## src/rtl/parking_gate_sequencer.sv

```systemverilog
// Parking lane front end: beam synchronizers/debouncers, passage-order FSM, occupancy count and sign.
// Optional passage timeout is compiled in with `define GATE_TIMEOUT_EN.
module parking_gate_sequencer #(
    parameter int DEBOUNCE_CYCLES  = 50000,
    parameter int CAPACITY         = 8,
    parameter int TIMEOUT_CYCLES   = 250000000,
    parameter int SIGN_HOLD_CYCLES = 100000000
) (
    input  logic       clk,
    input  logic       reset_n,
    input  logic       sensor_a,
    input  logic       sensor_b,
    output logic       entry_pulse,
    output logic       exit_pulse,
    output logic       reject_pulse,
    output logic [3:0] occupied,
    output logic       full,
    output logic       empty,
    output logic [2:0] traffic_sign
);
    localparam int DW = (DEBOUNCE_CYCLES > 1) ? $clog2(DEBOUNCE_CYCLES) : 1;
    localparam int HW = (SIGN_HOLD_CYCLES > 1) ? $clog2(SIGN_HOLD_CYCLES) : 1;
    localparam logic [DW-1:0] DEB_LAST  = DW'(DEBOUNCE_CYCLES - 1);
    localparam logic [HW-1:0] HOLD_LOAD = HW'(SIGN_HOLD_CYCLES - 1);
    localparam logic [3:0]    CAP       = 4'(CAPACITY);
    localparam logic [2:0]    SIGN_IDLE = 3'b001;
    localparam logic [2:0]    SIGN_GO   = 3'b010;
    localparam logic [2:0]    SIGN_STOP = 3'b100;

    typedef enum logic [2:0] {IDLE, IN1, IN2, IN3, OUT1, OUT2, OUT3, WAIT_CLEAR} state_t;

    function automatic logic [2:0] rest_sign(input logic is_full);
        if (is_full) begin
            rest_sign = SIGN_STOP;
        end else begin
            rest_sign = SIGN_IDLE;
        end
    endfunction

    logic          a_meta_r, a_sync_r, b_meta_r, b_sync_r;
    logic          da_r, db_r;
    logic [DW-1:0] a_cnt_r, b_cnt_r;
    logic [1:0]    lv_s;
    state_t        state_r, state_next_s;
    logic          entry_done_s, exit_done_s, timeout_s, to_hit_s;
    logic          entry_ok_s, exit_ok_s, reject_s;
    logic [3:0]    occ_next_s;
    logic          entry_r, exit_r, reject_r, full_r, empty_r;
    logic [3:0]    occ_r;
    logic [2:0]    sign_r;
    logic [HW-1:0] hold_r;

    assign lv_s = {da_r, db_r};

    // Two-stage synchronizers for the asynchronous beam inputs
    always_ff @(posedge clk or negedge reset_n) begin
        if (!reset_n) begin
            a_meta_r <= 1'b0;
            a_sync_r <= 1'b0;
            b_meta_r <= 1'b0;
            b_sync_r <= 1'b0;
        end else begin
            a_meta_r <= sensor_a;
            a_sync_r <= a_meta_r;
            b_meta_r <= sensor_b;
            b_sync_r <= b_meta_r;
        end
    end

    // Debounce: a new level is accepted only after DEBOUNCE_CYCLES consecutive differing samples
    always_ff @(posedge clk or negedge reset_n) begin
        if (!reset_n) begin
            da_r    <= 1'b0;
            db_r    <= 1'b0;
            a_cnt_r <= {DW{1'b0}};
            b_cnt_r <= {DW{1'b0}};
        end else begin
            if (a_sync_r == da_r) begin
                a_cnt_r <= {DW{1'b0}};
            end else if (a_cnt_r == DEB_LAST) begin
                da_r    <= a_sync_r;
                a_cnt_r <= {DW{1'b0}};
            end else begin
                a_cnt_r <= a_cnt_r + DW'(1);
            end
            if (b_sync_r == db_r) begin
                b_cnt_r <= {DW{1'b0}};
            end else if (b_cnt_r == DEB_LAST) begin
                db_r    <= b_sync_r;
                b_cnt_r <= {DW{1'b0}};
            end else begin
                b_cnt_r <= b_cnt_r + DW'(1);
            end
        end
    end

`ifdef GATE_TIMEOUT_EN
    localparam int TW = (TIMEOUT_CYCLES > 1) ? $clog2(TIMEOUT_CYCLES) : 1;
    localparam logic [TW-1:0] TO_LAST = TW'(TIMEOUT_CYCLES - 1);
    logic [TW-1:0] to_cnt_r;
    logic          to_active_s;

    assign to_active_s = (state_r != IDLE) && (state_r != WAIT_CLEAR);
    assign to_hit_s    = to_active_s && (to_cnt_r == TO_LAST);

    // Age of the current passage state; restarts on every state change
    always_ff @(posedge clk or negedge reset_n) begin
        if (!reset_n) begin
            to_cnt_r <= {TW{1'b0}};
        end else if ((state_next_s != state_r) || !to_active_s) begin
            to_cnt_r <= {TW{1'b0}};
        end else begin
            to_cnt_r <= to_cnt_r + TW'(1);
        end
    end
`else
    assign to_hit_s = 1'b0;
`endif

    // Passage FSM state register
    always_ff @(posedge clk or negedge reset_n) begin
        if (!reset_n) begin
            state_r <= IDLE;
        end else begin
            state_r <= state_next_s;
        end
    end

    // Passage decode; any two-beam change at once abandons the passage via WAIT_CLEAR
    always_comb begin
        state_next_s = state_r;
        entry_done_s = 1'b0;
        exit_done_s  = 1'b0;
        timeout_s    = 1'b0;
        case (state_r)
            IDLE: case (lv_s)
                2'b10:   state_next_s = IN1;
                2'b01:   state_next_s = OUT1;
                2'b11:   state_next_s = WAIT_CLEAR;
                default: state_next_s = IDLE;
            endcase
            IN1: case (lv_s)
                2'b11:   state_next_s = IN2;
                2'b00:   state_next_s = IDLE;
                2'b01:   state_next_s = WAIT_CLEAR;
                default: state_next_s = IN1;
            endcase
            IN2: case (lv_s)
                2'b01:   state_next_s = IN3;
                2'b10:   state_next_s = IN1;
                2'b00:   state_next_s = WAIT_CLEAR;
                default: state_next_s = IN2;
            endcase
            IN3: case (lv_s)
                2'b00: begin
                    state_next_s = IDLE;
                    entry_done_s = 1'b1;
                end
                2'b11:   state_next_s = IN2;
                2'b10:   state_next_s = WAIT_CLEAR;
                default: state_next_s = IN3;
            endcase
            OUT1: case (lv_s)
                2'b11:   state_next_s = OUT2;
                2'b00:   state_next_s = IDLE;
                2'b10:   state_next_s = WAIT_CLEAR;
                default: state_next_s = OUT1;
            endcase
            OUT2: case (lv_s)
                2'b10:   state_next_s = OUT3;
                2'b01:   state_next_s = OUT1;
                2'b00:   state_next_s = WAIT_CLEAR;
                default: state_next_s = OUT2;
            endcase
            OUT3: case (lv_s)
                2'b00: begin
                    state_next_s = IDLE;
                    exit_done_s  = 1'b1;
                end
                2'b11:   state_next_s = OUT2;
                2'b01:   state_next_s = WAIT_CLEAR;
                default: state_next_s = OUT3;
            endcase
            WAIT_CLEAR: begin
                if (lv_s == 2'b00) begin
                    state_next_s = IDLE;
                end else begin
                    state_next_s = WAIT_CLEAR;
                end
            end
            default: state_next_s = IDLE;
        endcase
        if (to_hit_s && (state_next_s == state_r)) begin
            state_next_s = WAIT_CLEAR;
            timeout_s    = 1'b1;
        end else begin
            timeout_s    = 1'b0;
        end
    end

    // Accept/reject decision; saturation comes from these checks, never from wrap logic
    always_comb begin
        entry_ok_s = 1'b0;
        exit_ok_s  = 1'b0;
        reject_s   = timeout_s;
        occ_next_s = occ_r;
        if (entry_done_s) begin
            if (occ_r < CAP) begin
                entry_ok_s = 1'b1;
                occ_next_s = occ_r + 4'd1;
            end else begin
                reject_s   = 1'b1;
            end
        end else if (exit_done_s) begin
            if (occ_r > 4'd0) begin
                exit_ok_s  = 1'b1;
                occ_next_s = occ_r - 4'd1;
            end else begin
                reject_s   = 1'b1;
            end
        end else begin
            occ_next_s = occ_r;
        end
    end

    // Event pulses, occupancy flags and the held traffic sign
    always_ff @(posedge clk or negedge reset_n) begin
        if (!reset_n) begin
            entry_r  <= 1'b0;
            exit_r   <= 1'b0;
            reject_r <= 1'b0;
            occ_r    <= 4'd0;
            full_r   <= 1'b0;
            empty_r  <= 1'b1;
            sign_r   <= SIGN_IDLE;
            hold_r   <= {HW{1'b0}};
        end else begin
            entry_r  <= entry_ok_s;
            exit_r   <= exit_ok_s;
            reject_r <= reject_s;
            occ_r    <= occ_next_s;
            full_r   <= (occ_next_s == CAP);
            empty_r  <= (occ_next_s == 4'd0);
            if (entry_ok_s || exit_ok_s) begin
                hold_r <= HOLD_LOAD;
                sign_r <= SIGN_GO;
            end else if (reject_s) begin
                hold_r <= HOLD_LOAD;
                sign_r <= SIGN_STOP;
            end else if (hold_r != {HW{1'b0}}) begin
                hold_r <= hold_r - HW'(1);
            end else begin
                sign_r <= rest_sign(full_r);
            end
        end
    end

    assign entry_pulse  = entry_r;
    assign exit_pulse   = exit_r;
    assign reject_pulse = reject_r;
    assign occupied     = occ_r;
    assign full         = full_r;
    assign empty        = empty_r;
    assign traffic_sign = sign_r;

endmodule

```

## config.mk

```make
export PLATFORM = ihp-sg13g2
export DESIGN_NAME = parking_gate_sequencer
export DESIGN_NICKNAME = d
export VERILOG_FILES = /design/src/rtl/parking_gate_sequencer.sv
export SDC_FILE = /design/constraint.sdc
export NUM_CORES = 1
export LEC_CHECK = 0
export ABC_AREA = 1
export BUFFER_PORTS_ARGS = -buffer_cell sg13g2_buf_2
export CORE_UTILIZATION = 30
export DETAILED_ROUTE_END_ITERATION = 7
export PLACE_DENSITY = 0.55
export SYNTH_ARGS = -nofsm -noshare
export SYNTH_HDL_FRONTEND = slang
export SYNTH_SLANG_ARGS = --single-unit
```

## constraint.sdc

```tcl
create_clock -name clk -period 3.3 [get_ports clk]
set_input_delay 0.165 -clock clk [delete_from_list [all_inputs] [get_ports clk]]
set_output_delay 0.165 -clock clk [all_outputs]
set_load 0.005 [all_outputs]
```

# [Word-level counts from Yosys, hierarchy flattened]
# Cells that the tools add are included.
[op_classes] n_addsub=5 order_cmp=2 eq_ne=16 n_mux=36 bitwise_logic=2 n_reduce_logical=8
[op_table] operator="$mux 27" count=3
[op_table] operator="$mux 16" count=4
[op_table] operator="$pmux 3 s3" count=6
[op_table] operator="$add 16x1->16 const B" count=2
[op_table] operator="$eq 16x16->1 const B" count=2
[op_table] operator="$reduce_bool 27->1" count=1
[op_table] operator="$sub 27x1->27 const B" count=1
[op_table] operator="$pmux 3 s8" count=1
[op_table] operator="$mux 4" count=4
[op_table] operator="$mux 3" count=5
[op_table] operator="$eq 3x3->1 const B" count=4
[op_table] operator="$mux 1" count=12
[op_table] operator="$eq 3x2->1 const B" count=2
[op_table] operator="$pmux 2 s3" count=1
[op_table] operator="$add 4x1->4 const B" count=1
[op_table] operator="$eq 2x2->1 const B" count=2
[op_table] operator="$eq 4x4->1 const B" count=1
[op_table] operator="$gt 4x1->1 const B" count=1
[op_table] operator="$logic_not 4->1" count=1
[op_table] operator="$lt 4x4->1 const B" count=1
[op_table] operator="$reduce_and 2->1" count=2
[op_table] operator="$sub 4x1->4 const B" count=1
[op_table] operator="$eq 3x1->1 const B" count=1
[op_table] operator="$logic_not 3->1" count=1
[op_table] operator="other kinds (7)" count=9
[totals] register_bits=80 inputBits=4 output_inout_bits=12 word_cells=86

# [Longest topological paths before layout]
# Gate-level depths: netlist (run 1).
[depth] word_depth=7 ltp_mapped=11 mapped_depth_nobuf=11

# [Worst setup path after synthesis (run 1)]
# Ideal clock, no wire load.
[synth_timing] path_type="register to register" from="register hold_r[1]" to="register hold_r[14]" setup_time_ns=0.127 arrival_time_ns=1.471 required_time_ns=3.173 setup_slack_ns=1.702 path_stages_with_launch=11 n_path_buf=2 period_less_slack_ns=1.598 cell_sequence="dfrbpq_1 nor2_2 nand3_1 nor3_2 nand4_1 nor3_2 nand4_1 buf_4 nor2_2 buf_8 a21oi_1"
[synth_via] elab_chain_len=4 word_cells_on_any_way=6 cone_classes="1 x add/sub; 3 x mux; 2 x reduce/logical"
[synth_rtl] element="from (decl)" line="51" rtl="logic [HW-1:0] hold_r;"
[synth_rtl] element="from (signal assigned)" line="236" rtl="hold_r <= {HW{1'b0}};"
[synth_rtl] element="from (signal assigned)" line="251" rtl="hold_r <= hold_r - HW'(1);"
[synth_rtl] element="$sub 27x1->27" line="251"
[synth_rtl] element="$mux 27" line="250" rtl="end else if (hold_r != {HW{1'b0}}) begin"
[synth_rtl] element="$mux 27" line="247" rtl="end else if (reject_s) begin"
[synth_rtl] element="$mux 27" line="244" rtl="if (entry_ok_s || exit_ok_s) begin"
# Several ways; a longest one is shown, not always the timed one. The select of a mux whose other input is x is not followed.
# A chain may end at the register's enable or synchronous reset.

# [Worst setup path after layout (run 1)]
[layout_timing] from="register hold_r[0]" to="register hold_r[1]"
# Same word-level chain as after synthesis.

==> impl_metrics.env, run 1 <==
export IMPL_wl_metal4_um=55
export IMPL_max_stage_delay_ns=0.34
export IMPL_syn_nets=429
export IMPL_htree_levels=4
export IMPL_critical_path_class="reg -> reg"
export IMPL_wl_per_cell_um=21.0
export IMPL_cpMaxStageDelayCell="nand4_1"
export IMPL_die_area_um2=34500
export IMPL_synth_largest_area_cell="dfrbpq_1"
export IMPL_critPathTopFamily="simple AND/OR/NAND/NOR gates"
export IMPL_ys_ff_latch=80
export IMPL_start_util_pct=30.7
export IMPL_hold_violations=0
export IMPL_metal2_length_mm=5.45
export IMPL_power_leakage_nw=943
export IMPL_yosys_most_used_dff="dfrbpq_1"
export IMPL_rsz0062_at_grt="no"
export IMPL_dp_hpwl_mm=7.53
export IMPL_max_slew_margin_rel_pct=86.3
export IMPL_tns_ns=0
export IMPL_route_metal3_wl_mm=4.40
export IMPL_hp_class="in -> async"
export IMPL_violations="fanout limit"
export IMPL_maxCapViolCount=0
export IMPL_tap_cells=0
export IMPL_antenna_cells=0
export IMPL_grt_pass1_wl_mm=17.2
export IMPL_wl_mm=9.91
export IMPL_synth_area_leaders="dfrbpq_1 (58%), nor2_1 (7.9%), nor3_1 (6.3%)"
export IMPL_arrival_ns=2.20
export IMPL_clockBufferDepth=2
export IMPL_die_y_um=186
export IMPL_reg2reg_depth=9
export IMPL_postCtsSetupBuffers=0
export IMPL_synth_distinct_cells=28
export IMPL_tightest_slew_ns=0.343
export IMPL_crit_fanout=8
export IMPL_hold_ws_ns=0.0926
export IMPL_grt_pass1_vias=3066
export IMPL_multi_input_area_um2=2520
export IMPL_layout_area_overhead_vs_synth_pct=14.6
export IMPL_core_area_um2=22100
export IMPL_cts_tree="built"
export IMPL_routabilityCongestion=0.446
export IMPL_drive_above_1_share_pct=8.46
export IMPL_clk_pin_slew_worst_paths_ns=0.03
export IMPL_setup_viol=0
export IMPL_outcome="finished with violations"
export IMPL_finalCritPeriodShare_pct=61.8
export IMPL_crit_path_end_kind="flip-flop"
export IMPL_drtIter0Drc=149
export IMPL_die_x_um=186
export IMPL_routed_via_density=6.03
export IMPL_synth_top_area_share_pct=57.6
export IMPL_path_depth=9
export IMPL_worst_slack_ns=1.26
export IMPL_clk_latency_ns=0.29
export IMPL_row_count=39
export IMPL_num_vias=2851
export IMPL_cts_root_buffer="buf_8"
export IMPL_ir_worst_vdd_mv=18.5
export IMPL_regArea_um2=3920
export IMPL_critPathLaunchType="flip-flop"
export IMPL_syn_inst=425
export IMPL_crit_chain="nor2_2 -> nand3_1 -> nor3_2 -> nand4_1 -> nor3_2 -> nand4_1 -> nor2_2 -> buf_1 -> a21oi_1"
export IMPL_clock_sinks=80
export IMPL_dr_pass1_iters=4
export IMPL_dp_slack_ns=1.25
export IMPL_period_minus_slack_ns=2.04
export IMPL_port_buffers=15
export IMPL_synth_warnings=1
export IMPL_cts_resized=0
export IMPL_track_usage_pct=4.33
export IMPL_p_per_area_nw_per_um2=304
export IMPL_cp_num_buf_inv=1
export IMPL_nets=479
export IMPL_fmax_mhz=491
export IMPL_grt_max_degree=17
export IMPL_slew_violations=0
export IMPL_grt_antenna_before_repair=0
export IMPL_fanout_violations=1
export IMPL_drc=0
export IMPL_numCtsBuffers=17
export IMPL_fillers=1399
export IMPL_ios=16
export IMPL_ant_nets=0
export IMPL_fin_skew_ns=0.00417
export IMPL_yosysSeqAreaShare_pct=57.6
export IMPL_worstPathRequired_ns=3.46
export IMPL_overflow=0
export IMPL_syn_avg_cell_area_um2=16.0
export IMPL_netlist_area_um2=6810
-- cell families after synthesis --
| group | Yosys count | synth area share (%) |
|---|---|---|
| AO/OA/AOI/OAI | 41 | 5.86 |
| XOR/XNOR | 12 | 2.56 |
| multiplexers | 2 | 0.533 |
| buffers and inverters | 60 | 5.36 |
| flip-flops | 80 | 57.6 |
| AND/OR/NAND/NOR | 230 | 28.1 |
-- placed cells by master, fill, tap and decap left out, drive strengths merged, types with 2 or more instances in the layout --
cell type	count
and2	4
buf	53
nor4	5
a22oi	4
nand3b	2
mux2	2
a21oi	25
o21ai	9
xnor2	7
nor2b	9
nor3	49
dlygate4sd3	2
xor2	5
a221oi	2
dfrbpq	80
nand2	50
nor2	77
nand2b	8
nand3	19
inv	53
nand4	7
-- registers in the layout (all words and copies together), names as in the netlist, 3 cells and up --
register      count
occupied          4
hold_r           27
traffic_sign      3
a_cnt_r          16
state_r           3
b_cnt_r          16
-- stage by stage --
step / utilization, % / total power, W / instance area, um2 / cells
5_1_grt: 35.2 / 0.00243 / 7800 / 473
6_report: 35.2 / 0.00237 / 7800 / 473
3_5_place_dp: 31.7 / 0.00136 / 7020 / 454
3_3_place_gp: 31.7 / 0.00136 / 7020 / 454
4_1_cts: 35.2 / 0.00239 / 7800 / 473
2_1_floorplan: - / 0.00134 / 6810 / 425
-- area by class of cell --
| type | instances | area share (%) |
|---|---|---|
| multi-input cells | 285 | 32.3 |
| flip-flops and latches | 80 | 50.2 |
| repair buffers | 38 | 4.12 |
| clock buffers | 17 | 9.60 |
| inverters | 53 | 3.72 |
-- worst paths after layout --
check	endpoint	from	slack, ns
min reg2reg	b_sync_r	b_meta_r	0.19
max	hold_r[1]	hold_r[0]	1.26
min in group clk	b_sync_r	b_meta_r	0.19
min	a_cnt_r[4]	reset_n	0.09
max in group asynchronous	hold_r[16]	reset_n	2.28
max reg2reg	hold_r[1]	hold_r[0]	1.26
-- synthesized netlist by cell type, types with 5 or more instances --
cell,n
a21oi_1,24
buf_1,5
dfrbpq_1,80
inv_1,52
nand2_1,49
nand2b_1,8
nand3_1,19
nand4_1,7
nor2_1,74
nor2b_1,9
nor3_1,47
nor4_1,5
o21ai_1,9
xnor2_1,7
xor2_1,5
-- what timing repair did --
item | 4_1_cts | 5_1_grt
hold buffers | 2 | 0
endpoints found under the setup margin | 0 | 0
hold endpoints to repair | 2 | 0
-- power by group --
part,switching (W),internal [W]
registers,0.00000271,0.00132
logic,0.0000190,0.00000743
clock network,0.000298,0.000724
-- per-layer routing --
metal / vias to the layer above / part of all wire (%) / GRT usage [%]
Metal1: 1556 / - / -
Metal2: 1284 / 55 / 10.6
Metal3: 11 / 44 / 7.08
Metal4: 0 / 0.55 / 0
Metal5: - / 0 / 0
-- worst reg2reg max path: stages, from the launching register on --
cell	delay (ns)
dfrbpq_1	0.20
nor2_2	0.08
nand3_1	0.19
nor3_2	0.21
nand4_1	0.32
nor3_2	0.19
nand4_1	0.34
nor2_2	0.12
buf_1	0.19
a21oi_1	0.07
Power figures use the tool's default switching activity.
==> inputs of run 2 (changes only) <==
- clock period: 3.3 -> 1.9 ns (I/O delays scaled with it)
==> impl_metrics.env, run 2 (same netlist as run 1, synthesis figures left out) <==
export IMPL_metal2_length_mm=5.74
export IMPL_fin_skew_ns=0.00853
export IMPL_max_stage_delay_ns=0.20
export IMPL_cts_root_buffer="buf_8"
export IMPL_p_int_w=0.00356
export IMPL_violations="fanout limit"
export IMPL_ios=16
export IMPL_num_vias=2875
export IMPL_hold_violations=0
export IMPL_nets=490
export IMPL_critical_path_class="reg -> reg"
export IMPL_dr_pass1_iters=4
export IMPL_cts_resized=0
export IMPL_core_area_um2=22100
export IMPL_ir_worst_vdd_mv=7.66
export IMPL_port_buffers=15
export IMPL_cpMaxStageDelayCell="dfrbpq_1"
export IMPL_htree_levels=4
export IMPL_row_count=39
export IMPL_ant_nets=0
export IMPL_fanout_violations=1
export IMPL_die_x_um=186
export IMPL_outcome="finished with violations"
export IMPL_antenna_cells=0
export IMPL_overflow=0
export IMPL_seqPwrFrac_pct=55.6
export IMPL_worstSetupStartpoint="hold_r[0]"
export IMPL_arrival_ns=1.86
export IMPL_route_metal3_wl_mm=4.33
export IMPL_drc=0
export IMPL_p_per_area_nw_per_um2=523
export IMPL_r2r_end="hold_r[24]"
export IMPL_largest_registers="hold_r x27, a_cnt_r x16, b_cnt_r x16"
export IMPL_layout_commonest_cell="dfrbpq_1"
export IMPL_clock_sinks=80
export IMPL_wl_mm=10.1
export IMPL_dp_cells=460
export IMPL_clk_latency_ns=0.30
export IMPL_start_util_pct=30.7
export IMPL_maxCapViolCount=0
export IMPL_critPathLaunchType="flip-flop"
export IMPL_crit_path_end_kind="flip-flop"
export IMPL_switching_share_pct=13.7
export IMPL_tns_ns=0
export IMPL_clk_pin_slew_worst_paths_ns=0.03
export IMPL_switchingPower_w=0.000564
export IMPL_fin_cells=484
export IMPL_critPathTopFamily="simple AND/OR/NAND/NOR gates"
export IMPL_final_cell_mix="dfrbpq_1 (80), nor2_1 (74), inv_1 (52), nand2_1 (49), nor3_1 (47)"
export IMPL_finalCritPeriodShare_pct=89.0
export IMPL_reg2reg_depth=12
export IMPL_cts_tree="built"
export IMPL_clock_power_share_pct=43.3
export IMPL_routed_via_density=5.94
export IMPL_fmax_mhz=591
export IMPL_numCtsBuffers=17
export IMPL_track_usage_pct=4.35
export IMPL_max_slew_margin_rel_pct=88.1
export IMPL_period_minus_slack_ns=1.69
export IMPL_grt_pass1_vias=2923
export IMPL_setup_viol=0
export IMPL_clockBufferDepth=2
export IMPL_power_leakage_nw=931
export IMPL_die_area_um2=34500
export IMPL_wl_metal4_um=58
export IMPL_ff2ff_setup_slack_ns=0.21
export IMPL_drive_above_1_share_pct=8.26
export IMPL_cp_num_buf_inv=1
export IMPL_grt_max_degree=17
export IMPL_grt_pass1_wl_mm=17.3
export IMPL_rsz0062_at_grt="no"
export IMPL_power_share_combinational_pct=1.1
export IMPL_reg2reg_from="hold_r[0]"
export IMPL_top_register="hold_r"
export IMPL_tightest_slew_ns=0.299
export IMPL_wl_per_cell_um=21.0
export IMPL_largest_reg_flops=27
export IMPL_worstPathRequired_ns=2.07
export IMPL_slew_violations=0
export IMPL_dp_hpwl_mm=7.62
export IMPL_crit_fanout=5
export IMPL_crit_chain="nor2_2 -> nand3_1 -> nor3_2 -> nand4_1 -> buf_1 -> nor2_2 -> nand2_2 -> nor2b_1 -> nand2_1 -> nand2_1 -> nor2_1 -> nor2_1"
export IMPL_routabilityCongestion=0.447
export IMPL_tap_cells=0
export IMPL_die_y_um=186
export IMPL_hp_class="in -> async"
export IMPL_drtIter0Drc=143
export IMPL_layout_area_overhead_vs_synth_pct=15.8
export IMPL_finalPower_w=0.00413
export IMPL_grt_antenna_before_repair=0
==> run 2: cell types whose count changed in the layout (fill, tap and decap cells not counted) <==
cell / previous run / this run
buf_1: 21 / 32
==> run 2: power by group through the flow <==
stage                     clock network, W   logic, W  registers, W
after floorplan                          0  0.0000112       0.00231
after global routing               0.00189  0.0000520       0.00229
final                              0.00179  0.0000455       0.00229
after global placement                   0  0.0000438       0.00231
after detailed placement                 0  0.0000444       0.00231
after CTS                          0.00182  0.0000469       0.00229
==> run 2: how the worst max path moves through the flow <==
stage	end	slack (ns)	depth (start not counted)
floorplan	hold_r[14]	0.30	10
global route	hold_r[24]	0.003	12
CTS	hold_r[24]	0.15	12
global placement	hold_r[24]	0.24	12
finish	hold_r[24]	0.21	12
detailed placement	hold_r[24]	0.17	12
==> run 2: area by class of cell <==
class	count	area [um2]
inverters	53	290
fillers	1430	14300
flip-flops and latches	80	3920
multi-input cells	285	2520
clock buffers	17	749
repair buffers	49	401
==> run 2: layer usage <==
metal	part of all wire (%)	GRT usage, %	vias up
Metal5	0.12	0	-
Metal4	0.57	0	4
Metal1	-	-	1571
Metal3	43	6.79	26
Metal2	57	11.0	1274
==> run 2: timing repair <==
item | 4_1_cts | 5_1_grt
setup buffers | 0 | 5
endpoints found under the hold margin | 2 | 0
hold buffers | 2 | 0
setup endpoints to repair | 0 | 2
==> run 2: per-stage QoR <==
step | cell area (um2) | hold slack, ns | setup slack (ns) | utilization [%]
6_report | 7880 | 0.0565 | 0.209 | 35.6
5_1_grt | 7880 | 0.0629 | 0.00337 | 35.6
4_1_cts | 7850 | 0.0531 | 0.151 | 35.4
3_5_place_dp | 7070 | 0.184 | 0.170 | 31.9
3_3_place_gp | 7070 | 0.184 | 0.241 | 31.9
2_1_floorplan | 6810 | 0.127 | 0.302 | -
==> inputs of run 3 (changes only) <==
- CORE_UTILIZATION: 30 -> 55
- PLACE_DENSITY: 0.55 -> 0.84
==> impl_metrics.env, run 3 (same netlist as run 1, synthesis figures left out) <==
export IMPL_fin_area_um2=7510
export IMPL_track_usage_pct=6.87
export IMPL_clock_power_share_pct=30.9
export IMPL_tns_ns=0
export IMPL_drtIter0Drc=169
export IMPL_power_leakage_nw=331
export IMPL_slew_violations=0
export IMPL_routabilityCongestion=0.457
export IMPL_grt_pass1_wl_mm=16.8
export IMPL_grt_pass1_vias=2929
export IMPL_tap_cells=0
export IMPL_critical_path_class="reg -> reg"
export IMPL_fanout_violations=1
export IMPL_htree_levels=4
export IMPL_power_share_combinational_pct=1.4
export IMPL_tightest_slew_ns=0.265
export IMPL_largest_registers="hold_r x27, a_cnt_r x16, b_cnt_r x16"
export IMPL_layout_area_overhead_vs_synth_pct=10.3
export IMPL_finalPower_w=0.00338
export IMPL_clockBufferDepth=2
export IMPL_p_int_w=0.00293
export IMPL_top_register="hold_r"
export IMPL_num_vias=2924
export IMPL_dr_pass1_iters=5
export IMPL_numCtsBuffers=17
export IMPL_overflow=0
export IMPL_wl_mm=9.89
export IMPL_period_minus_slack_ns=1.72
export IMPL_critPathLaunchType="flip-flop"
export IMPL_final_cell_mix="dfrbpq_1 (80), nor2_1 (74), inv_1 (52), nand2_1 (49), nor3_1 (47)"
export IMPL_dp_hpwl_mm=7.58
export IMPL_switching_share_pct=13.2
export IMPL_routed_via_density=6.08
export IMPL_p_per_area_nw_per_um2=450
export IMPL_cts_root_buffer="buf_4"
export IMPL_hp_class="in -> async"
export IMPL_max_slew_margin_rel_pct=89.4
export IMPL_die_x_um=146
export IMPL_crit_fanout=8
export IMPL_rsz0062_at_grt="no"
export IMPL_fmax_mhz=580
export IMPL_start_util_pct=56.0
export IMPL_crit_path_end_kind="flip-flop"
export IMPL_cts_resized=0
export IMPL_hold_violations=0
export IMPL_fin_cells=481
export IMPL_multi_input_area_um2=2520
export IMPL_finalCritPeriodShare_pct=90.7
export IMPL_clk_pin_slew_worst_paths_ns=0.03
export IMPL_place_area_um2=7080
export IMPL_nets=487
export IMPL_setup_viol=0
export IMPL_postCtsSetupBuffers=0
export IMPL_worstPathRequired_ns=2.11
export IMPL_die_y_um=146
export IMPL_clk_latency_ns=0.34
export IMPL_ios=16
export IMPL_cts_tree="built"
export IMPL_metal2_length_mm=5.51
export IMPL_top_layer_used="Metal4"
export IMPL_holdBufCountCts=2
export IMPL_fillers=617
export IMPL_outcome="finished with violations"
export IMPL_die_area_um2=21400
export IMPL_wl_per_cell_um=20.6
export IMPL_dp_cells=462
export IMPL_seqPwrFrac_pct=67.8
export IMPL_grt_max_degree=17
export IMPL_switchingPower_w=0.000447
export IMPL_antenna_cells=0
export IMPL_fin_skew_ns=0.00468
export IMPL_ant_nets=0
export IMPL_core_area_um2=12200
export IMPL_wl_metal4_um=250
export IMPL_violations="fanout limit"
export IMPL_drc=0
export IMPL_row_count=29
export IMPL_arrival_ns=1.93
export IMPL_port_buffers=15
export IMPL_clock_sinks=80
export IMPL_ir_worst_vdd_mv=9.20
export IMPL_grt_antenna_before_repair=0
export IMPL_layout_commonest_cell="dfrbpq_1"
export IMPL_drive_above_1_share_pct=8.52
export IMPL_maxCapViolCount=0
export IMPL_largest_reg_flops=27
export IMPL_regArea_um2=3920
export IMPL_route_metal3_wl_mm=4.14
==> run 3: cell type report <==
cell class,instances,area share (%)
inverter,53,3.87
timing repair buffer,46,5.08
multi-input combinational,285,33.6
clock buffer,17,5.22
sequential,80,52.2
==> run 3: power by group through the flow <==
| stage | Sequential [W] | Combinational (W) | Clock (W) |
|---|---|---|---|
| floorplan | 0.00231 | 0.0000112 | 0 |
| global placement | 0.00231 | 0.0000430 | 0 |
| detailed placement | 0.00231 | 0.0000444 | 0 |
| CTS | 0.00229 | 0.0000471 | 0.00107 |
| global route | 0.00229 | 0.0000523 | 0.00114 |
| finish | 0.00229 | 0.0000460 | 0.00104 |
==> run 3: metal layers <==
layer	vias up	track usage, %
Metal5	-	0
Metal2	1294	18.3
Metal3	56	10.1
Metal1	1574	-
Metal4	0	0.108
==> run 3: final timing paths <==
check | start | cells past startpoint | slack, ns | to
min in group clk | a_meta_r | 0 | 0.19 | a_sync_r
worst max register to register | hold_r[0] | 9 | 0.18 | hold_r[3]
worst min-delay path | reset_n | 2 | 0.11 | b_cnt_r[13]
worst max-delay path | hold_r[0] | 9 | 0.18 | hold_r[3]
worst min register to register | a_meta_r | 0 | 0.19 | a_sync_r
max in group asynchronous | reset_n | 4 | 1.30 | traffic_sign[0]
==> run 3: worst max-delay path, cell delays in order (launching register included) <==
cell and delay [ns]:
dfrbpq_1 0.20, nor2_2 0.09, nand3_1 0.12, nor3_2 0.17, nand4_1 0.17, nor3_2 0.17
nand4_1 0.26, nor2_2 0.14, buf_1 0.20, a21oi_1 0.07
==> run 3: per-stage QoR <==
| step | hold slack [ns] | setup WS (ns) | util, % |
|---|---|---|---|
| global route | 0.112 | 0.0164 | 61.8 |
| detailed placement | 0.185 | 0.196 | 58.3 |
| global placement | 0.185 | 0.319 | 58.3 |
| CTS | 0.102 | 0.176 | 61.8 |
| finish | 0.108 | 0.176 | 61.8 |
| floorplan | 0.127 | 0.302 | - |
